This run uses the IHP SG13G2 PDK with a modified .lib file. The gates' delay, capacitance and power values were changed, so the results differ from those of the original IHP SG13G2. The other PDK files (.lef, .gds, wire RC) are unchanged.

==> src/rtl/instr_fetch_unit.sv <==
// Instruction fetch stage: owns the fetch PC, reads words over a req/ack handshake,
// and hands {pc, word} to the datapath from a small queue; redirect flushes and refetches.
module instr_fetch_unit #(
    parameter logic [31:0] RESET_PC = 32'h0000_0000,
    parameter int          DEPTH    = 2
) (
    input  logic        CLK,
    input  logic        reset,
    output logic        imem_req,
    output logic [31:0] imem_addr,
    input  logic        imem_ack,
    input  logic [31:0] imem_rdata,
    input  logic        redirect,
    input  logic [31:0] redirect_pc,
    output logic        inst_valid,
    input  logic        inst_ready,
    output logic [31:0] instructionCode,
    output logic [31:0] inst_pc
);
    localparam int               PTR_W   = $clog2(DEPTH);
    localparam int               CNT_W   = PTR_W + 1;
    localparam logic [CNT_W-1:0] DEPTH_C = CNT_W'(DEPTH);

    typedef enum logic [1:0] {S_IDLE, S_WAIT, S_DROP} state_t;

    state_t           r_state, w_state_nxt;
    logic [31:0]      r_fetch_pc, w_fetch_pc_nxt;
    logic [31:0]      r_req_addr, w_req_addr_nxt;
    logic [31:0]      r_q_pc   [DEPTH];
    logic [31:0]      r_q_word [DEPTH];
    logic [PTR_W-1:0] r_wptr, r_rptr;
    logic [CNT_W-1:0] r_count, w_count_nxt;
    logic             w_pop, w_push, w_space;
    logic [31:0]      w_redir_pc;

    assign w_redir_pc      = redirect_pc & 32'hFFFF_FFFC;
    assign imem_req        = (r_state != S_IDLE);
    assign imem_addr       = r_req_addr;
    assign inst_valid      = (r_count != '0);
    assign instructionCode = inst_valid ? r_q_word[r_rptr] : 32'h0;
    assign inst_pc         = inst_valid ? r_q_pc[r_rptr]   : 32'h0;

    // A request is only launched when the slot its word will need is already free.
    always_comb begin
        w_pop       = inst_valid && inst_ready;
        w_push      = (r_state == S_WAIT) && imem_ack && !redirect;
        w_count_nxt = r_count - CNT_W'(w_pop) + CNT_W'(w_push);
        w_space     = (w_count_nxt < DEPTH_C);
    end

    always_comb begin
        w_state_nxt    = r_state;
        w_fetch_pc_nxt = r_fetch_pc;
        w_req_addr_nxt = r_req_addr;
        case (r_state)
            S_IDLE: begin
                if (redirect) begin
                    w_fetch_pc_nxt = w_redir_pc;
                end else if (w_space) begin
                    w_req_addr_nxt = r_fetch_pc;
                    w_state_nxt    = S_WAIT;
                end
            end
            S_WAIT: begin
                if (imem_ack) begin
                    if (redirect) begin
                        w_fetch_pc_nxt = w_redir_pc;
                        w_state_nxt    = S_IDLE;
                    end else begin
                        w_fetch_pc_nxt = r_req_addr + 32'd4;
                        if (w_space) begin
                            w_req_addr_nxt = r_req_addr + 32'd4;
                        end else begin
                            w_state_nxt = S_IDLE;
                        end
                    end
                end else if (redirect) begin
                    w_fetch_pc_nxt = w_redir_pc;
                    w_state_nxt    = S_DROP;
                end
            end
            S_DROP: begin
                if (redirect) begin
                    w_fetch_pc_nxt = w_redir_pc;
                end
                if (imem_ack) begin
                    w_state_nxt = S_IDLE;
                end
            end
            default: w_state_nxt = S_IDLE;
        endcase
    end

    always_ff @(posedge CLK) begin
        if (reset) begin
            r_state    <= S_IDLE;
            r_fetch_pc <= RESET_PC;
            r_req_addr <= RESET_PC;
            r_count    <= '0;
            r_wptr     <= '0;
            r_rptr     <= '0;
        end else begin
            r_state    <= w_state_nxt;
            r_fetch_pc <= w_fetch_pc_nxt;
            r_req_addr <= w_req_addr_nxt;
            // Flush takes priority over any pop or push in the same cycle.
            if (redirect) begin
                r_count <= '0;
                r_wptr  <= '0;
                r_rptr  <= '0;
            end else begin
                r_count <= w_count_nxt;
                if (w_push) r_wptr <= r_wptr + PTR_W'(1);
                if (w_pop)  r_rptr <= r_rptr + PTR_W'(1);
            end
        end
    end

    always_ff @(posedge CLK) begin
        if (w_push) begin
            r_q_pc[r_wptr]   <= r_req_addr;
            r_q_word[r_wptr] <= imem_rdata;
        end
    end

endmodule
==> config.mk <==
export PLATFORM = ihp-sg13g2
export DESIGN_NAME = instr_fetch_unit
export DESIGN_NICKNAME = d
export VERILOG_FILES = /design/src/rtl/instr_fetch_unit.sv
export SDC_FILE = /design/constraint.sdc
export NUM_CORES = 1
export LEC_CHECK = 0
export ABC_AREA = 1
export BUFFER_PORTS_ARGS = -buffer_cell sg13g2_buf_1
export CAP_MARGIN = 20
export CORE_ASPECT_RATIO = 0.8
export CORE_MARGIN = 20
export CORE_UTILIZATION = 50
export CTS_CLUSTER_SIZE = 6
export DETAILED_ROUTE_END_ITERATION = 8
export GPL_TIMING_DRIVEN = 0
export LIB_FILES = /design/modified/sg13g2_stdcell_typ_1p20V_25C.lib
export PLACE_DENSITY = 0.71
export SYNTH_ARGS = -nofsm -noshare
export SYNTH_HDL_FRONTEND = slang
export SYNTH_SLANG_ARGS = --single-unit
==> constraint.sdc <==
create_clock -name CLK -period 4.8 [get_ports CLK]
set_input_delay 0.72 -clock CLK [delete_from_list [all_inputs] [get_ports CLK]]
set_output_delay 0.72 -clock CLK [all_outputs]
set_load 0.02 [all_outputs]
==> ihp-sg13g2_excerpts/config.mk <==
# From ihp-sg13g2/config.mk (excerpt)
# The design's config.mk overrides what is set with ?=.
export DONT_USE_CELLS += \
sg13g2_lgcp_1 \
sg13g2_sighold \
sg13g2_slgcp_1 \
sg13g2_dfrbp_2
export CORE_MARGIN ?= 17.5
export PLACE_DENSITY ?= 0.65
export MIN_ROUTING_LAYER    ?= Metal2
export MAX_ROUTING_LAYER    ?= Metal5
==> ihp-sg13g2_excerpts/tech.lef <==
# From ihp-sg13g2/lef/sg13g2_tech.lef (excerpt)
LAYER Metal1
  TYPE ROUTING ;
  DIRECTION HORIZONTAL ;
  PITCH 0.42 ;
  WIDTH 0.16 ;
END Metal1
LAYER Metal2
  TYPE ROUTING ;
  DIRECTION VERTICAL ;
  PITCH 0.48 ;
  WIDTH 0.20 ;
END Metal2
LAYER Metal3
  TYPE ROUTING ;
  DIRECTION HORIZONTAL ;
  PITCH 0.42 ;
  WIDTH 0.20 ;
END Metal3
LAYER Metal4
  TYPE ROUTING ;
  DIRECTION VERTICAL ;
  PITCH 0.48 ;
  WIDTH 0.20 ;
END Metal4
LAYER Metal5
  TYPE ROUTING ;
  DIRECTION HORIZONTAL ;
  PITCH 0.42 ;
  WIDTH 0.20 ;
END Metal5
# From ihp-sg13g2/lef/sg13g2_stdcell.lef (excerpt)
SITE CoreSite
  CLASS CORE ;
  SIZE 0.48 BY 3.78 ;
END CoreSite
==> ihp-sg13g2_excerpts/setRC.tcl <==
# From ihp-sg13g2/setRC.tcl (excerpt)
# Resistance in kohm and capacitance in pF, per um of wire. Final timing uses extracted values instead.
set_layer_rc -layer Metal2 -resistance 2.53519E-03 -capacitance 1.69121E-04
set_layer_rc -layer Metal3 -resistance 1.54329E-03 -capacitance 1.82832E-04
set_layer_rc -layer Metal4 -resistance 6.31424E-04 -capacitance 1.66454E-04
set_layer_rc -layer Metal5 -resistance 6.84051E-04 -capacitance 8.57431E-05
set_wire_rc -signal -resistance 2.07259E-03 -capacitance 1.73072E-04
set_wire_rc -clock -resistance 2.48603E-03 -capacitance 1.44812E-04
==> ihp-sg13g2_excerpts/modified/cells.lib <==
/* modified .lib: these are not the original PDK's values */
/* An excerpt, not the whole library; the values are the modified ones that the flow read. It holds,
   for a selection of cell families, the type with the most total area after synthesis of the first
   run. Some cells of the worst setup path after synthesis of the first run are included. Delay
   tables are given for some arcs of that path, cut to the rows and columns near its slews and
   loads. The other tables are samples, cut to their first index points. Everything else is left
   out. */
/* /design/modified/sg13g2_stdcell_typ_1p20V_25C.lib (modified) */
library (sg13g2_stdcell_typ_1p20V_25C) {
  delay_model : table_lookup;
  capacitive_load_unit (1,pf);
  leakage_power_unit : "1pW";
  time_unit : "1ns";
  voltage_unit : "1V";
  nom_voltage : 1.2;
  power_lut_template (POWER_7x7ds1) {
    variable_1 : input_transition_time;
    variable_2 : total_output_net_capacitance;
  }
  lu_table_template (TIMING_DELAY_7x7ds1) {
    variable_1 : input_net_transition;
    variable_2 : total_output_net_capacitance;
  }
  power_lut_template (passive_POWER_7x1ds1) {
    variable_1 : input_transition_time;
  }
  cell (sg13g2_a21oi_1) {
    area : 9.072;
    cell_leakage_power : 60.6728;
    pin (Y) {
      direction : "output";
      function : "!((A1*A2)+B1)";
      max_capacitance : 0.3;
      timing () {
        related_pin : "A1";
        timing_sense : negative_unate;
        timing_type : combinational;
        cell_rise (TIMING_DELAY_7x7ds1) {
          index_1 ("0.0186, 0.0966, 0.174");
          index_2 ("0.001, 0.0234, 0.039");
          values ( \
            "0.0858457, 0.327026, 0.491787", \
            "0.132945, 0.386426, 0.551963", \
            "0.158728, 0.436367, 0.60401" \
          );
        }
      }
      internal_power () {
        related_pin : "B1";
        rise_power (POWER_7x7ds1) {
          index_1 ("0.0186, 0.0966, 0.174");
          index_2 ("0.001, 0.0234");
          values ( \
            "0.00218273, 0.00261823", \
            "0.00212488, 0.00237601", \
            "0.00227476, 0.0023015" \
          );
        }
      }
    }
    pin (A1) {
      direction : "input";
      capacitance : 0.0020796;
      rise_capacitance : 0.00206028;
      fall_capacitance : 0.00209892;
    }
    pin (A2) {
      direction : "input";
      capacitance : 0.00210415;
      rise_capacitance : 0.00213612;
      fall_capacitance : 0.00207218;
    }
    pin (B1) {
      direction : "input";
      capacitance : 0.00198602;
      rise_capacitance : 0.00203467;
      fall_capacitance : 0.00193738;
    }
  }
  cell (sg13g2_and3_1) {
    area : 12.7008;
    cell_leakage_power : 105.597;
    pin (X) {
      direction : "output";
      function : "(A*B*C)";
      max_capacitance : 0.3;
      timing () {
        related_pin : "A";
        timing_sense : positive_unate;
        timing_type : combinational;
        cell_rise (TIMING_DELAY_7x7ds1) {
          index_1 ("0.0186, 0.0966, 0.174");
          index_2 ("0.001, 0.0234");
          values ( \
            "0.0997894, 0.183714", \
            "0.135087, 0.219578", \
            "0.160782, 0.246977" \
          );
        }
      }
    }
    pin (A) {
      direction : "input";
      capacitance : 0.00230751;
      rise_capacitance : 0.00230103;
      fall_capacitance : 0.00231398;
    }
    pin (B) {
      direction : "input";
      capacitance : 0.00228811;
      rise_capacitance : 0.00232644;
      fall_capacitance : 0.00224978;
    }
    pin (C) {
      direction : "input";
      capacitance : 0.00229546;
      rise_capacitance : 0.00234472;
      fall_capacitance : 0.0022462;
    }
  }
  cell (sg13g2_buf_1) {
    area : 7.2576;
    cell_leakage_power : 62.8807;
    pin (X) {
      direction : "output";
      function : "A";
      max_capacitance : 0.3;
    }
    pin (A) {
      direction : "input";
      capacitance : 0.00176544;
      rise_capacitance : 0.00178833;
      fall_capacitance : 0.00174256;
    }
  }
  cell (sg13g2_buf_4) {
    area : 14.5152;
    pin (X) {
      direction : "output";
      function : "A";
      max_capacitance : 1.2;
      timing () {
        related_pin : "A";
        timing_sense : positive_unate;
        timing_type : combinational;
        cell_fall (TIMING_DELAY_7x7ds1) {
          index_1 ("0.0186, 0.0966, 0.174");
          index_2 ("0.001, 0.0936");
          values ( \
            "0.110527, 0.224163", \
            "0.176726, 0.292147", \
            "0.220409, 0.339523" \
          );
        }
      }
    }
    pin (A) {
      direction : "input";
      capacitance : 0.00288768;
      rise_capacitance : 0.00301018;
      fall_capacitance : 0.00276519;
    }
  }
  cell (sg13g2_dfrbpq_1) {
    area : 48.9888;
    cell_leakage_power : 403.308;
    pin (Q) {
      direction : "output";
      function : "IQ";
      max_capacitance : 0.3;
      timing () {
        related_pin : "CLK";
        timing_sense : non_unate;
        timing_type : rising_edge;
        cell_rise (TIMING_DELAY_7x7ds1) {
          index_1 ("0.0186, 0.0966");
          index_2 ("0.0234, 0.039, 0.0648");
          values ( \
            "0.361136, 0.431741, 0.548889", \
            "0.423314, 0.494108, 0.610673" \
          );
        }
      }
    }
    pin (CLK) {
      direction : "input";
      capacitance : 0.00271429;
      rise_capacitance : 0.00290996;
      fall_capacitance : 0.002486;
      internal_power () {
        rise_power (passive_POWER_7x1ds1) {
          index_1 ("0.0186, 0.0966");
          values ( \
            "0.0164597, 0.0158841" \
          );
        }
      }
    }
    pin (D) {
      direction : "input";
      capacitance : 0.00139123;
      rise_capacitance : 0.00138134;
      fall_capacitance : 0.00140113;
    }
    pin (RESET_B) {
      direction : "input";
      capacitance : 0.00498493;
      rise_capacitance : 0.00499466;
      fall_capacitance : 0.00497681;
    }
    ff (IQ,IQN) {
      clear : "RESET_B'";
      clocked_on : "CLK";
      next_state : "D";
    }
  }
  cell (sg13g2_inv_1) {
    area : 5.4432;
    cell_leakage_power : 47.8824;
    pin (Y) {
      direction : "output";
      function : "!(A)";
      max_capacitance : 0.3;
      timing () {
        related_pin : "A";
        timing_sense : negative_unate;
        timing_type : combinational;
        cell_rise (TIMING_DELAY_7x7ds1) {
          index_1 ("0.0186, 0.0966, 0.174");
          index_2 ("0.001, 0.0234");
          values ( \
            "0.0306414, 0.126496", \
            "0.0593518, 0.189795", \
            "0.0736944, 0.239935" \
          );
        }
      }
    }
    pin (A) {
      direction : "input";
      capacitance : 0.0026954;
      rise_capacitance : 0.00274405;
      fall_capacitance : 0.00264677;
    }
  }
  cell (sg13g2_nand2_1) {
    area : 7.2576;
    cell_leakage_power : 52.8096;
    pin (Y) {
      direction : "output";
      function : "!(A*B)";
      max_capacitance : 0.3;
    }
    pin (A) {
      direction : "input";
      capacitance : 0.00303023;
      rise_capacitance : 0.00307402;
      fall_capacitance : 0.00298643;
    }
    pin (B) {
      direction : "input";
      capacitance : 0.00312703;
      rise_capacitance : 0.00325083;
      fall_capacitance : 0.00300321;
    }
  }
  cell (sg13g2_nand2_2) {
    area : 10.8864;
    pin (Y) {
      direction : "output";
      function : "!(A*B)";
      max_capacitance : 0.6;
      timing () {
        related_pin : "A";
        timing_sense : negative_unate;
        timing_type : combinational;
        cell_fall (TIMING_DELAY_7x7ds1) {
          index_1 ("0.174, 0.3294");
          index_2 ("0.001, 0.0468");
          values ( \
            "0.077388, 0.263479", \
            "0.0977094, 0.335894" \
          );
        }
      }
    }
    pin (A) {
      direction : "input";
      capacitance : 0.0058712;
      rise_capacitance : 0.00596843;
      fall_capacitance : 0.00577398;
    }
    pin (B) {
      direction : "input";
      capacitance : 0.00599879;
      rise_capacitance : 0.00624993;
      fall_capacitance : 0.00574765;
    }
  }
  cell (sg13g2_nand3_1) {
    area : 9.072;
    pin (Y) {
      direction : "output";
      function : "!(A*B*C)";
      max_capacitance : 0.3;
      timing () {
        related_pin : "A";
        timing_sense : negative_unate;
        timing_type : combinational;
        cell_fall (TIMING_DELAY_7x7ds1) {
          index_1 ("0.0186, 0.0966, 0.174");
          index_2 ("0.001, 0.0234");
          values ( \
            "0.0562299, 0.230711", \
            "0.0888584, 0.277864", \
            "0.10961, 0.322981" \
          );
        }
      }
    }
    pin (A) {
      direction : "input";
      capacitance : 0.00302376;
      rise_capacitance : 0.00306153;
      fall_capacitance : 0.00298599;
    }
    pin (B) {
      direction : "input";
      capacitance : 0.00315996;
      rise_capacitance : 0.00327066;
      fall_capacitance : 0.00304927;
    }
    pin (C) {
      direction : "input";
      capacitance : 0.00312813;
      rise_capacitance : 0.00325526;
      fall_capacitance : 0.00300099;
    }
  }
  cell (sg13g2_nor2_1) {
    area : 7.2576;
    cell_leakage_power : 35.6571;
    pin (Y) {
      direction : "output";
      function : "!(A+B)";
      max_capacitance : 0.3;
      internal_power () {
        related_pin : "B";
        rise_power (POWER_7x7ds1) {
          index_1 ("0.0186, 0.0966, 0.174");
          index_2 ("0.001, 0.0234");
          values ( \
            "0.00218997, 0.00259958", \
            "0.00210819, 0.00235125", \
            "0.00225926, 0.00232957" \
          );
        }
      }
    }
    pin (A) {
      direction : "input";
      capacitance : 0.00209807;
      rise_capacitance : 0.0020784;
      fall_capacitance : 0.00211773;
    }
    pin (B) {
      direction : "input";
      capacitance : 0.00201415;
      rise_capacitance : 0.00206501;
      fall_capacitance : 0.00196328;
    }
  }
  cell (sg13g2_nor3_2) {
    area : 16.3296;
    pin (Y) {
      direction : "output";
      function : "!(A+B+C)";
      max_capacitance : 0.6;
      timing () {
        related_pin : "C";
        timing_sense : negative_unate;
        timing_type : combinational;
        cell_rise (TIMING_DELAY_7x7ds1) {
          index_1 ("0.0186, 0.0966, 0.174, 0.3294");
          index_2 ("0.001, 0.0468");
          values ( \
            "0.0606502, 0.332119", \
            "0.0910809, 0.370519", \
            "0.109766, 0.410617", \
            "0.135438, 0.488378" \
          );
        }
      }
    }
    pin (A) {
      direction : "input";
      capacitance : 0.00397419;
      rise_capacitance : 0.0039288;
      fall_capacitance : 0.00401957;
    }
    pin (B) {
      direction : "input";
      capacitance : 0.00396874;
      rise_capacitance : 0.0039676;
      fall_capacitance : 0.00396987;
    }
    pin (C) {
      direction : "input";
      capacitance : 0.00384458;
      rise_capacitance : 0.00396277;
      fall_capacitance : 0.00372637;
    }
  }
  cell (sg13g2_nor4_2) {
    area : 21.7728;
    pin (Y) {
      direction : "output";
      function : "!(A+B+C+D)";
      max_capacitance : 0.6;
      timing () {
        related_pin : "D";
        timing_sense : negative_unate;
        timing_type : combinational;
        cell_rise (TIMING_DELAY_7x7ds1) {
          index_1 ("0.174, 0.3294, 0.6408");
          index_2 ("0.001, 0.0468");
          values ( \
            "0.136777, 0.514615", \
            "0.169526, 0.590011", \
            "0.217592, 0.72481" \
          );
        }
      }
    }
    pin (A) {
      direction : "input";
      capacitance : 0.00397363;
      rise_capacitance : 0.00392772;
      fall_capacitance : 0.00401953;
    }
    pin (B) {
      direction : "input";
      capacitance : 0.00394484;
      rise_capacitance : 0.00393287;
      fall_capacitance : 0.0039568;
    }
    pin (C) {
      direction : "input";
      capacitance : 0.00391372;
      rise_capacitance : 0.0039331;
      fall_capacitance : 0.00389434;
    }
    pin (D) {
      direction : "input";
      capacitance : 0.00381844;
      rise_capacitance : 0.00394589;
      fall_capacitance : 0.00369099;
    }
  }
  cell (sg13g2_o21ai_1) {
    area : 9.072;
    cell_leakage_power : 81.0496;
    pin (Y) {
      direction : "output";
      function : "!((A1+A2)*B1)";
      max_capacitance : 0.3;
      timing () {
        related_pin : "A1";
        timing_sense : negative_unate;
        timing_type : combinational;
        cell_rise (TIMING_DELAY_7x7ds1) {
          index_1 ("0.0186, 0.0966, 0.174");
          index_2 ("0.001, 0.0234, 0.039");
          values ( \
            "0.114967, 0.384638, 0.569292", \
            "0.163999, 0.440375, 0.625516", \
            "0.19588, 0.488076, 0.673894" \
          );
        }
      }
    }
    pin (A1) {
      direction : "input";
      capacitance : 0.00259609;
      rise_capacitance : 0.00266742;
      fall_capacitance : 0.00252477;
    }
    pin (A2) {
      direction : "input";
      capacitance : 0.00257226;
      rise_capacitance : 0.00271621;
      fall_capacitance : 0.00242832;
    }
    pin (B1) {
      direction : "input";
      capacitance : 0.00247142;
      rise_capacitance : 0.00254071;
      fall_capacitance : 0.00240212;
    }
  }
  cell (sg13g2_tiehi) {
    area : 7.2576;
    cell_leakage_power : 49.3562;
    pin (L_HI) {
      direction : "output";
      function : "1";
    }
  }
  cell (sg13g2_xnor2_1) {
    area : 14.5152;
    cell_leakage_power : 142.18;
    pin (Y) {
      direction : "output";
      function : "!(A^B)";
      max_capacitance : 0.3;
      timing () {
        related_pin : "B";
        timing_sense : non_unate;
        timing_type : combinational;
        cell_fall (TIMING_DELAY_7x7ds1) {
          index_1 ("0.0966, 0.174");
          index_2 ("0.001, 0.0234, 0.039");
          values ( \
            "0.0695565, 0.178774, 0.245606", \
            "0.0858226, 0.210822, 0.280756" \
          );
        }
      }
    }
    pin (A) {
      direction : "input";
      capacitance : 0.00466609;
      rise_capacitance : 0.00469363;
      fall_capacitance : 0.00463854;
    }
    pin (B) {
      direction : "input";
      capacitance : 0.0042233;
      rise_capacitance : 0.00424098;
      fall_capacitance : 0.00420562;
    }
  }
}
Results with the modified .lib:
### Use of the excerpt's cells after synthesis of the first run

Cells by type
* dfrbpq_1: number 199, total area 9748.8 um^2
* nor2_1: number 326, total area 2366.0 um^2
* a21oi_1: number 201, total area 1823.5 um^2
* buf_1: number 80, total area 580.6 um^2
* inv_1: number 89, total area 484.4 um^2
* o21ai_1: number 44, total area 399.2 um^2
* nand2_1: number 44, total area 319.3 um^2
* xnor2_1: number 20, total area 290.3 um^2
* nand3_1: number 13, total area 117.9 um^2
* nor3_2: number 7, total area 114.3 um^2
* and3_1: number 3, total area 38.1 um^2
* buf_4: number 2, total area 29.0 um^2
* nor4_2: number 1, total area 21.8 um^2
* nand2_2: number 1, total area 10.9 um^2
* tiehi: number 1, total area 7.3 um^2
* types not in the excerpt (13): number 169, total area 1712.1 um^2
* all cells: number 1200, total area 18063.5 um^2

### Worst setup path after synthesis of the first run, arc by arc

Ideal clock, no wire load.

* path kind: flip-flop to flip-flop
* launch clock arrival: 0.0000 ns

Arcs
* dfrbpq_1: timing arc CLK->Q, transitions rise->rise, input slew 0.0000 ns, fanout 5, load 0.0335 pF, cell delay 0.3918 ns
* nand2_2: timing arc A->Y, transitions rise->fall, input slew 0.2337 ns, fanout 4, load 0.0110 pF, cell delay 0.1302 ns
* nor3_2: timing arc C->Y, transitions fall->rise, input slew 0.1002 ns, fanout 5, load 0.0136 pF, cell delay 0.1694 ns
* nand3_1: timing arc A->Y, transitions rise->fall, input slew 0.1708 ns, fanout 3, load 0.0097 pF, cell delay 0.1912 ns
* nor3_2: timing arc C->Y, transitions fall->rise, input slew 0.1596 ns, fanout 3, load 0.0072 pF, cell delay 0.1464 ns
* nand3_1: timing arc A->Y, transitions rise->fall, input slew 0.1332 ns, fanout 2, load 0.0079 pF, cell delay 0.1607 ns
* nor3_2: timing arc C->Y, transitions fall->rise, input slew 0.1428 ns, fanout 2, load 0.0073 pF, cell delay 0.1424 ns
* nand3_1: timing arc A->Y, transitions rise->fall, input slew 0.1308 ns, fanout 2, load 0.0079 pF, cell delay 0.1598 ns
* nor3_2: timing arc C->Y, transitions fall->rise, input slew 0.1372 ns, fanout 3, load 0.0094 pF, cell delay 0.1540 ns
* nand3_1: timing arc A->Y, transitions rise->fall, input slew 0.1452 ns, fanout 1, load 0.0028 pF, cell delay 0.1180 ns
* buf_4: timing arc A->X, transitions fall->fall, input slew 0.0904 ns, fanout 5, load 0.0153 pF, cell delay 0.1893 ns
* nor3_2: timing arc C->Y, transitions fall->rise, input slew 0.0516 ns, fanout 3, load 0.0104 pF, cell delay 0.1298 ns
* nand3_1: timing arc A->Y, transitions rise->fall, input slew 0.1383 ns, fanout 5, load 0.0191 pF, cell delay 0.2635 ns
* nor4_2: timing arc D->Y, transitions fall->rise, input slew 0.2464 ns, fanout 1, load 0.0042 pF, cell delay 0.1802 ns
* xnor2_1: timing arc B->Y, transitions rise->fall, input slew 0.1659 ns, fanout 2, load 0.0050 pF, cell delay 0.1059 ns
* nor2_1: timing arc B->Y, transitions fall->rise, input slew 0.0581 ns, fanout 1, load 0.0040 pF, cell delay 0.0857 ns
* nor2_2: timing arc B->Y, transitions rise->fall, input slew 0.0769 ns, fanout 1, load 0.0020 pF, cell delay 0.0468 ns
* nor2_1: timing arc B->Y, transitions fall->rise, input slew 0.0522 ns, fanout 1, load 0.0040 pF, cell delay 0.0832 ns
* nor2_2: timing arc B->Y, transitions rise->fall, input slew 0.0754 ns, fanout 1, load 0.0014 pF, cell delay 0.0449 ns

* arrival time: 2.8932 ns
* required time: 4.5884 ns
* path slack: 1.6952 ns

Results with the modified .lib:
==> impl_results.md, run 1 <==
- Slack of the worst reg-to-reg path: 0.36 ns
- Sequential area share after synthesis: 54.0%
- Fmax: 0.224 GHz
- Number of buffers inserted during clock tree synthesis: 49
- RSZ-0062 raised after global routing: no
- Final weighted congestion in routability-driven placement: 0.544
- Number of iterations in the first detailed-routing pass: 5
- Hold Vio Cnt, Final: 0
- Multiplexer share of the synthesized area: 0%
- Overall routing resource usage: 11.3%
- Vias after detailed routing: 9640
- Mapped Cells: 1200
- WL/cell: 27.0 microns
- Failing checks: fanout limit
- Post-synthesis share of cell area spent on xor and xnor gates: 1.77%
- Count of routing violations after the opening detailed-route iteration: 533
- Instance count after placement with tap cells included: 1643
- Maximum number of pins on one net before global-route repair: 17
- Top cell type by total area after synthesis: sg13g2_dfrbpq_1
- Worst Hold Depth: 3
- Worst Reg-to-Reg Cells: 19
- Final clock period utilization by the worst path: 93.2%
- Power, Total: 0.00673 W
- Initial Utilization: 51.2%
- Max-slew violation count: 0
- Peak fanout along the critical path: 8
- Hold Crit Endpoint: r_q_word[0][28]$_DFFE_PP_
- Total of hold buffers inserted after clock tree synthesis: 0
- Kind of critical path: input pin to flop
- Capturing element type of the critical path: flop
- Most common cell in the netlist: sg13g2_nor2_1
- Initial antenna violation count: 0
- Worst Path Arrival: 4.84 ns
- Setup-violating endpoint count in the final report: 0
- Shortest clock period the worst path allows after layout: 4.47 ns
- Wire length of the first global-routing pass: 69600 microns
- Antenna-violating nets left: 0
- Synth cell count leaders: sg13g2_nor2_1 (326), sg13g2_a21oi_1 (201), sg13g2_dfrbpq_1 (199)
- Metal4 usage: 0.148%
- Outcome: complete, but fails checks
- Worst slew margin: 80.0%
- Drc violations: 0
- Crit path launch type: input pin
- Max clock buf depth: 3
- Metal2 Use GR: 27.4%
- Clk sinks: 199
- Hold Slack: 0.364 ns
- Finished Core Util: 64.9%
- Crit path required time: 5.16 ns
- ANT cells: 0
- LEAKAGE: 686 nW
- Worst IR Drop VDD: 4900 uV
- Tap cell count: 0
- Pins over their fanout limit: 1
- Critical register-to-register path startpoint: r_state[0]$_SDFFE_PP0P_
- Maximum capacitance violations: 0
- CTS root buf: sg13g2_buf_8
- Horizontal extent of the die: 253 microns
- Finished layout cell area: 22900 sq um
- Number of buffers added for setup after CTS: 0
- CTS tree: built
- Simple-gate share of the synthesized area: 22.6%
- H-tree levels: 5
- Clk Latency, worst-skew pair: 0.67 ns
- # nets final: 1763
- P per Cell Area: 294 nW/um^2
- Congestion Overflow GR: 0
- Top-area cell type share of the netlist area: 54.0%
- GRT Metal3 Usage: 18.7%
- Critical register-to-register path endpoint: imem_addr[24]$_SDFFE_PP0P_
- Combinational family with the most area after synthesis: simple AND/OR/NAND/NOR gates
- Total wire length after detailed routing: 45900 microns
- I/O pin cnt: 167
- Yosys cell types: 28
- Placement Rows: 44
- Most common flop cell mapped by yosys: sg13g2_dfrbpq_1
- Die outline area: 53000 sq um
- Synthesized area divided by synthesized cell count: 15.1 sq um
- Clk slew on worst S/H paths: 0.06 ns
- Clock Skews: 0.00980 ns
- Number of warning messages in the yosys log: 1
- Global route hottest layer: Metal2
- Kind of path behind the tightest hold check: input pin to flop
- Compound-cell area share of the yosys netlist: 15.2%
- Number of synthesized register bits: 199
- Area of the core: 35300 sq um
- Die height: 210 microns
- Synth-to-Final Area Change: 26.7%
- Worst Min Path Start: imem_rdata[28]
- Synth top area cells: sg13g2_dfrbpq_1 (54%), sg13g2_nor2_1 (13%), sg13g2_a21oi_1 (10%)
- Post-DP HPWL: 36100 microns
- Total cell area at the placement stage: 21300 sq um
- Synthesized cell area: 18100 sq um
- Filler-free cell count of the finished design: 1699
- Number of gates resized after cts: 0
- Vias in the first global route: 9772
- Slew at the pin with the worst max-slew slack: 0.501 ns
- Fraction of layout cells with a size suffix above 1: 4.77%
- Number of port buffers: 163
- Avg Vias per Cell: 5.67
## worst max-delay path by stage
| stage | slack [ns] | startpoint | depth (start not counted) | to |
|---|---|---|---|---|
| final | 0.33 | imem_ack | 19 | imem_addr[24]$_SDFFE_PP0P_ |
| after CTS | 0.31 | r_state[0]$_SDFFE_PP0P_ | 19 | imem_addr[16]$_SDFFE_PP0P_ |
| after global routing | 0.07 | r_state[0]$_SDFFE_PP0P_ | 19 | imem_addr[15]$_SDFFE_PP0P_ |
| after floorplan | 1.70 | imem_addr[2]$_SDFFE_PP0P_ | 18 | imem_addr[31]$_SDFFE_PP0P_ |
| after detailed placement | -0.25 | imem_ack | 19 | imem_addr[21]$_SDFFE_PP0P_ |
| after global placement | 0.29 | imem_ack | 18 | imem_addr[21]$_SDFFE_PP0P_ |
## kinds of logic (layout without fill, tap and decap cells)
| group | count (synthesis) | after routing |
|---|---|---|
| flip-flops | 199 | 199 |
| other | 1 | 199 |
| AO/OA/AOI/OAI | 285 | 285 |
| AND/OR/NAND/NOR | 514 | 514 |
| buffers and inverters | 179 | 480 |
| XOR/XNOR | 22 | 22 |
## flip-flops by register name, summed over array words and instances, names as in the netlist, named ones only
register and count:
r_wptr 1, r_q_word 64, r_rptr 1, r_fetch_pc 32, r_count 2, imem_addr 32
r_q_pc 64, r_state 2
## final cells by class
class,count,area [sq um]
Fill cell,1887,12400
Sequential cell,199,9750
Multi-Input combinational cell,821,7140
Timing Repair Buffer,245,1780
Clock buffer,56,1610
Tie cell,199,1440
Buffer,89,673
Inverter,90,494
## critical path: stages
cell and delay, ns:
sg13g2_buf_1 0.17, sg13g2_inv_1 0.27, sg13g2_nor2_1 0.11, sg13g2_buf_1 0.30
sg13g2_inv_1 0.28, sg13g2_nor2_1 0.15, sg13g2_buf_2 0.33, sg13g2_xor2_1 0.13
sg13g2_nor2b_1 0.13, sg13g2_xnor2_1 0.15, sg13g2_nor2_1 0.17, sg13g2_inv_1 0.10
sg13g2_nor2_1 0.08, sg13g2_buf_2 0.18, sg13g2_buf_1 0.37, sg13g2_inv_2 0.24
sg13g2_buf_2 0.25, sg13g2_buf_1 0.32, sg13g2_a221oi_1 0.40
## layout by cell type, fill, tap and decap left out, types with 20 or more instances in the layout
cell,count
sg13g2_a21oi_1,201
sg13g2_o21ai_1,44
sg13g2_nor2_1,326
sg13g2_buf_1,325
sg13g2_dfrbpq_1,199
sg13g2_tiehi,199
sg13g2_buf_8,33
sg13g2_xnor2_1,20
sg13g2_nand2_1,44
sg13g2_nor3_1,87
sg13g2_inv_1,88
sg13g2_a221oi_1,22
## through the flow
step	setup slack (ns)	setup TNS (ns)
after floorplan	1.70	0
after global placement	0.292	0
after detailed placement	-0.254	-3.70
after CTS	0.315	0
after global routing	0.0720	0
final	0.326	0
## power by group
| group | switching [W] | internal, W | total [W] |
|---|---|---|---|
| clock | 0.000479 | 0.00152 | 0.00200 |
| combinational | 0.000348 | 0.000246 | 0.000594 |
| sequential | 0.000103 | 0.00403 | 0.00414 |
## per-layer routing
metal / share of wire [%] / vias to the layer above / wire length [microns]
Metal1: - / 4928 / -
Metal2: 50 / 4430 / 23200
Metal5: 0.039 / - / 18
Metal4: 3.7 / 4 / 1680
Metal3: 46 / 278 / 21000
Power figures use the tool's default switching activity.
==> run 2: changes to the inputs <==
- CORE_UTILIZATION: 50 -> 45
- MAX_ROUTING_LAYER: unset -> Metal4
- PLACE_DENSITY: 0.71 -> 0.65
Results with the modified .lib:
==> run 2 against run 1 <==
The run still ends with fanout limit unresolved. Combinational power about the same. Clock-buffer cell count unchanged. Sequential cell count unchanged. Sequential power about the same. Worst setup slack improved by 0.16 ns. First-iteration DRC count decreased by 0.94%. Cell count unchanged. Hold slack got worse by 0.019 ns. Critical path type is now flop to flop.
==> impl_results.md, run 2 (same netlist as run 1, synthesis figures left out) <==
- Outcome: complete, but fails checks (unchanged)
- Failing checks: fanout limit (unchanged)
- Total wire length after detailed routing: 46400 microns (was 45900 microns)
- Overall routing resource usage: 14.7% (was 11.3%)
- Kind of path behind the tightest hold check: input pin to flop (unchanged)
- Number of port buffers: 163 (unchanged)
- Die height: 219 microns (was 210 microns)
- Peak fanout along the critical path: 8 (unchanged)
- Drc violations: 0 (unchanged)
- Wire length of the first global-routing pass: 70200 microns (was 69600 microns)
- RSZ-0062 raised after global routing: no (unchanged)
- Kind of critical path: flop to flop (was input pin to flop)
- Number of buffers added for setup after CTS: 0 (unchanged)
- Maximum capacitance violations: 0 (unchanged)
- Capturing element type of the critical path: flop (unchanged)
- Area of the core: 38900 sq um (was 35300 sq um)
- ANT cells: 0 (unchanged)
- Most common cell after layout, fill and taps aside: sg13g2_nor2_1 (unchanged)
- Die outline area: 57900 sq um (was 53000 sq um)
- Total of hold buffers inserted after clock tree synthesis: 0 (unchanged)
- Finished layout cell area: 22900 sq um (about the same)
- Worst Path Arrival: 4.73 ns (was 4.84 ns)
- Number of iterations in the first detailed-routing pass: 5 (unchanged)
- CTS tree: built (unchanged)
- Net Sw Power: 0.000922 W (was 0.000930 W)
- Placement Rows: 46 (was 44)
- Final weighted congestion in routability-driven placement: 0.631 (was 0.544)
- Number of buffers inserted during clock tree synthesis: 49 (unchanged)
- # nets final: 1763 (unchanged)
- Final clock period utilization by the worst path: 89.9% (was 93.2%)
- LEAKAGE: 877 nW (was 686 nW)
- Switching power as a share of total power: 13.7% (was 13.8%)
- Clk Latency, worst-skew pair: 0.68 ns (was 0.67 ns)
- WL/cell: 27.3 microns (was 27.0 microns)
- Shortest clock period the worst path allows after layout: 4.32 ns (was 4.47 ns)
- Clock Skews: 0.0143 ns (was 0.00980 ns)
- Initial antenna violation count: 0 (unchanged)
- Fmax: 0.232 GHz (was 0.224 GHz)
- I/O pin cnt: 167 (unchanged)
- Commonest cells after routing, fill and taps aside: sg13g2_nor2_1 (326), sg13g2_buf_1 (323), sg13g2_a21oi_1 (201) (was sg13g2_nor2_1 (326), sg13g2_buf_1 (325), sg13g2_a21oi_1 (201))
- Pins over their fanout limit: 1 (unchanged)
- Initial Utilization: 46.4% (was 51.2%)
- Crit path required time: 5.22 ns (was 5.16 ns)
- Count of routing violations after the opening detailed-route iteration: 528 (was 533)
- Logic pwr share: 8.8% (about the same)
- H-tree levels: 5 (unchanged)
- Finished Core Util: 58.9% (was 64.9%)
- Worst slew margin: 79.9% (was 80.0%)
- Maximum number of pins on one net before global-route repair: 17 (unchanged)
- Worst IR Drop VDD: 2270 uV (was 4900 uV)
- CTS root buf: sg13g2_buf_8 (unchanged)
- Largest registers: r_q_pc: 64 flops, r_q_word: 64 flops (unchanged)
- Internal Power: 0.00580 W (about the same)
- Post-DP HPWL: 36500 microns (was 36100 microns)
- P per Cell Area: 294 nW/um^2 (about the same)
- Clk slew on worst S/H paths: 0.05 ns (was 0.06 ns)
- Vias in the first global route: 9857 (was 9772)
- Crit path launch type: flop (was input pin)
- Fillers: 2162 (was 1887)
- Clock power frac: 29.7% (about the same)
- Clk sinks: 199 (unchanged)
- Vias after detailed routing: 9432 (was 9640)
- Horizontal extent of the die: 264 microns (was 253 microns)
- Max-slew violation count: 0 (unchanged)
- Setup-violating endpoint count in the final report: 0 (unchanged)
- Congestion Overflow GR: 0 (unchanged)
- Share of power burned in registers: 61.5% (about the same)
- Hold Slack: 0.344 ns (was 0.364 ns)
- Fraction of layout cells with a size suffix above 1: 4.89% (was 4.77%)
- Total cell area at the placement stage: 21300 sq um (unchanged)
- Synth-to-Final Area Change: 26.7% (about the same)
- Hold Vio Cnt, Final: 0 (unchanged)
- Antenna-violating nets left: 0 (unchanged)
- Slew at the pin with the worst max-slew slack: 0.504 ns (was 0.501 ns)
- Max clock buf depth: 3 (unchanged)
- Tap cell count: 0 (unchanged)
- Avg Vias per Cell: 5.55 (was 5.67)
run 2: cell types whose count changed in the layout (fill, tap and decap cells not counted):
cell and change:
sg13g2_buf_1 -2, sg13g2_buf_2 +2
run 2: cell type report:
cell class	instances	area, sq um	share of cell area, %
buffer	89	673	2.94
inverter	90	494	2.16
timing repair buffer	245	1780	7.78
sequential	199	9750	42.6
multi-input combinational	821	7140	31.2
tie	199	1440	6.31
clock buffer	56	1610	7.01
run 2: path summary, 6_finish.rpt:
| check | from | end | slack [ns] | depth (start not counted) |
|---|---|---|---|---|
| max reg2reg | r_state[0]$_SDFFE_PP0P_ | imem_addr[2]$_SDFFE_PP0P_ | 0.48 | 19 |
| min | imem_rdata[5] | r_q_word[1][5]$_DFFE_PP_ | 0.34 | 3 |
| min reg2reg | r_fetch_pc[0]$_SDFFE_PP0P_ | imem_addr[0]$_SDFFE_PP0P_ | 0.47 | 2 |
| max | r_state[0]$_SDFFE_PP0P_ | imem_addr[2]$_SDFFE_PP0P_ | 0.48 | 19 |
run 2: power groups by stage:
stage | Sequential, W | Combinational (W) | Clock [W]
2_1_floorplan | 0.00417 | 0.000358 | 0
3_3_place_gp | 0.00418 | 0.000541 | 0
3_5_place_dp | 0.00419 | 0.000585 | 0
4_1_cts | 0.00413 | 0.000588 | 0.00201
5_1_grt | 0.00416 | 0.000681 | 0.00208
6_report | 0.00413 | 0.000592 | 0.00199
run 2: repair_timing:
action / 4_1_cts / 5_1_grt
resized for setup: 0 / 3
endpoints found under the setup margin: 0 / 17
hold endpoints to repair: 0 / 0
run 2: critical path, cell delays in order (launching register included):
cell and delay [ns]:
sg13g2_dfrbpq_1 0.29, sg13g2_buf_2 0.21, sg13g2_inv_1 0.14, sg13g2_nor2_1 0.10, sg13g2_buf_4 0.26, sg13g2_inv_1 0.18, sg13g2_nor2_1 0.11, sg13g2_buf_2 0.31
sg13g2_xor2_1 0.12, sg13g2_nor2b_1 0.14, sg13g2_xnor2_1 0.18, sg13g2_nor2_1 0.17, sg13g2_inv_1 0.10, sg13g2_nor2_1 0.08, sg13g2_buf_2 0.18, sg13g2_buf_2 0.28
sg13g2_buf_1 0.34, sg13g2_buf_1 0.48, sg13g2_o21ai_1 0.18, sg13g2_a21oi_1 0.20
run 2: stage by stage:
stage | TNS (ns) | power, W | cells | setup slack, ns
global route | 0 | 0.00692 | 1699 | 0.107
detailed placement | -5.96 | 0.00477 | 1643 | -0.383
floorplan | 0 | 0.00453 | 1398 | 1.70
CTS | 0 | 0.00673 | 1699 | 0.269
global placement | 0 | 0.00472 | 1561 | 0.275
finish | 0 | 0.00672 | 1699 | 0.484
run 2: per-layer routing:
metal	GRT usage [%]	vias to the layer above	wire length, microns
Metal5	-	-	0
Metal3	18.0	242	21900
Metal4	0.0525	0	1730
Metal2	25.0	4268	22800
Metal1	-	4922	-
==> run 3: changes to the inputs <==
- clock period: 4.8 -> 5.3 ns (I/O delays scaled with it)
Results with the modified .lib:
==> run 3 against run 2 <==
The run still ends with fanout limit unresolved. Combinational power is 9.6% lower. Cell count stayed put. Hold slack better by 0.075 ns. Critical path type is now input pin to flop. Highest routed layer unchanged.
==> impl_results.md, run 3 (same netlist as run 1, synthesis figures left out) <==
- # nets final: 1763 (unchanged)
- Pins over their fanout limit: 1 (unchanged)
- Worst IR Drop VDD: 2060 uV (was 2270 uV)
- Hold Vio Cnt, Final: 0 (unchanged)
- Number of gates resized after cts: 0 (unchanged)
- Fillers: 2164 (was 2162)
- Capturing element type of the critical path: flop (unchanged)
- Tap cell count: 0 (unchanged)
- CTS tree: built (unchanged)
- Count of routing violations after the opening detailed-route iteration: 511 (was 528)
- WL/cell: 27.3 microns (about the same)
- Worst slew margin: 80.4% (was 79.9%)
- Kind of path behind the tightest hold check: input pin to flop (unchanged)
- Worst Min Path Start: imem_rdata[5] (unchanged)
- Horizontal extent of the die: 264 microns (unchanged)
- Die outline area: 57900 sq um (unchanged)
- Crit path launch type: input pin (was flop)
- Clk sinks: 199 (unchanged)
- Synth-to-Final Area Change: 26.7% (about the same)
- Metal3 WL: 21800 microns (was 21900 microns)
- H-tree levels: 5 (unchanged)
- Number of buffers inserted during clock tree synthesis: 49 (unchanged)
- Total wire length after detailed routing: 46400 microns (about the same)
- Most common cell after layout, fill and taps aside: sg13g2_nor2_1 (unchanged)
- Placement Rows: 46 (unchanged)
- RSZ-0062 raised after global routing: no (unchanged)
- CTS root buf: sg13g2_buf_8 (unchanged)
- Overall routing resource usage: 14.7% (unchanged)
- Hold Crit Endpoint: r_q_word[1][5]$_DFFE_PP_ (unchanged)
- Kind of critical path: input pin to flop (was flop to flop)
- Post-DP HPWL: 36500 microns (unchanged)
- Peak fanout along the critical path: 8 (unchanged)
- Final clock period utilization by the worst path: 88.2%
- Critical register-to-register path startpoint: r_state[0]$_SDFFE_PP0P_ (unchanged)
- WL Metal2: 22800 microns (about the same)
- Final TNS setup: 0 ns (unchanged)
- Slack of the worst reg-to-reg path: 0.72 ns (was 0.48 ns)
- Hold Slack: 0.420 ns (was 0.344 ns)
- Outcome: complete, but fails checks (unchanged)
- Worst Hold Depth: 3 (unchanged)
- Vias after detailed routing: 9434 (was 9432)
- Slew at the pin with the worst max-slew slack: 0.492 ns (was 0.504 ns)
- Failing checks: fanout limit (unchanged)
- Largest registers: r_q_pc: 64 flops, r_q_word: 64 flops (unchanged)
- Clk Latency, worst-skew pair: 0.68 ns (about the same)
- Fmax: 0.214 GHz
- Maximum capacitance violations: 0 (unchanged)
- I/O pin cnt: 167 (unchanged)
- Initial antenna violation count: 0 (unchanged)
- Commonest cells after routing, fill and taps aside: sg13g2_nor2_1 (326), sg13g2_buf_1 (325), sg13g2_a21oi_1 (201) (was sg13g2_nor2_1 (326), sg13g2_buf_1 (323), sg13g2_a21oi_1 (201))
- Congestion Overflow GR: 0 (unchanged)
- Metal4 layer wire length in the routed design: 1730 microns (about the same)
- Critical register-to-register path endpoint: imem_addr[17]$_SDFFE_PP0P_ (was imem_addr[2]$_SDFFE_PP0P_)
- Critical Path Max Stage Delay: 0.39 ns (was 0.48 ns)
- Final weighted congestion in routability-driven placement: 0.631 (unchanged)
- Clk slew on worst S/H paths: 0.05 ns (about the same)
- Number of port buffers: 163 (unchanged)
- Max-slew violation count: 0 (unchanged)
- Antenna-violating nets left: 0 (unchanged)
- Shortest clock period the worst path allows after layout: 4.68 ns
- P per Cell Area: 266 nW/um^2 (was 294 nW/um^2)
- Die height: 219 microns (unchanged)
- Setup-violating endpoint count in the final report: 0 (unchanged)
- Crit path required time: 5.68 ns (was 5.22 ns)
- Initial Utilization: 46.4% (unchanged)
- Master of the slowest instance on the critical path: sg13g2_a221oi_1 (was sg13g2_buf_1)
- LEAKAGE: 877 nW (about the same)
- Number of iterations in the first detailed-routing pass: 5 (unchanged)
- Worst Reg-to-Reg Cells: 19 (unchanged)
- ANT cells: 0 (unchanged)
- Area of the core: 38900 sq um (unchanged)
- Drc violations: 0 (unchanged)
- Avg Vias per Cell: 5.55 (about the same)
- Vias in the first global route: 9857 (unchanged)
- Fraction of layout cells with a size suffix above 1: 4.71% (was 4.89%)
- Total of hold buffers inserted after clock tree synthesis: 0 (unchanged)
- Max clock buf depth: 3 (unchanged)
- Critical Path, Cell by Cell: buf_1, inv_1, nor2_1, buf_1, inv_1, nor2_1, buf_2, xor2_1, nor2b_1, xnor2_1, nor2_1, inv_1, nor2_1, buf_2, buf_1, inv_1, buf_2, buf_1, a221oi_1 (was buf_2, inv_1, nor2_1, buf_4, inv_1, nor2_1, buf_2, xor2_1, nor2b_1, xnor2_1, nor2_1, inv_1, nor2_1, buf_2, buf_2, buf_1, buf_1, o21ai_1, a21oi_1)
- Maximum number of pins on one net before global-route repair: 17 (unchanged)
- Clock Skews: 0.0150 ns (was 0.0143 ns)
- Wire length of the first global-routing pass: 70200 microns (unchanged)
- Finished Core Util: 58.8% (was 58.9%)
- Worst Path Arrival: 5.06 ns (was 4.73 ns)
- Number of buffers added for setup after CTS: 0 (unchanged)
-- run 3: per-stage QoR --
stage	cell area (sq um)	cells	setup WS, ns	total power (W)
after floorplan	19500	1398	2.17	0.00410
after global placement	20700	1561	0.700	0.00428
after detailed placement	21300	1643	0.0415	0.00432
after CTS	22900	1699	0.749	0.00609
after global routing	22900	1699	0.199	0.00627
final	22900	1699	0.623	0.00609
-- run 3: where the power goes --
group / total (W) / internal [W] / switching (W)
Combinational: 0.000535 / 0.000223 / 0.000312
Clock: 0.00181 / 0.00138 / 0.000430
Sequential: 0.00374 / 0.00365 / 0.0000932
Total: 0.00609 / 0.00525 / 0.000835
-- run 3: final cells by class --
class	instances	area, sq um	share of cell area, %
plain buffers	89	673	2.94
clock buffers	56	1610	7.02
inverters	90	492	2.15
multi-input cells	821	7140	31.2
flip-flops and latches	199	9750	42.6
tie cells	199	1440	6.31
repair buffers	245	1780	7.77
-- run 3: how the worst max path moves through the flow --
stage / endpoint / from / slack (ns)
floorplan: imem_addr[20]$_SDFFE_PP0P_ / imem_ack / 2.17
global placement: imem_addr[20]$_SDFFE_PP0P_ / imem_ack / 0.70
detailed placement: imem_addr[24]$_SDFFE_PP0P_ / imem_ack / 0.04
CTS: imem_addr[24]$_SDFFE_PP0P_ / imem_ack / 0.75
global route: imem_addr[24]$_SDFFE_PP0P_ / imem_ack / 0.20
finish: imem_addr[17]$_SDFFE_PP0P_ / imem_ack / 0.62
-- run 3: layer usage --
layer | share of wire, % | vias to the layer above | track usage, %
Metal1 | - | 4917 | -
Metal2 | 49 | 4263 | 25.0
Metal3 | 47 | 254 | 18.0
Metal4 | 3.7 | 0 | 0.0525
Metal5 | 0 | - | -
-- run 3: critical path, delay by kind of cell --
kind,cells,cell delay (ns)
AND/OR/NAND/NOR,5,0.61
buffers and inverters,11,2.97
AO/OA/AOI/OAI,1,0.39
XOR/XNOR,2,0.30
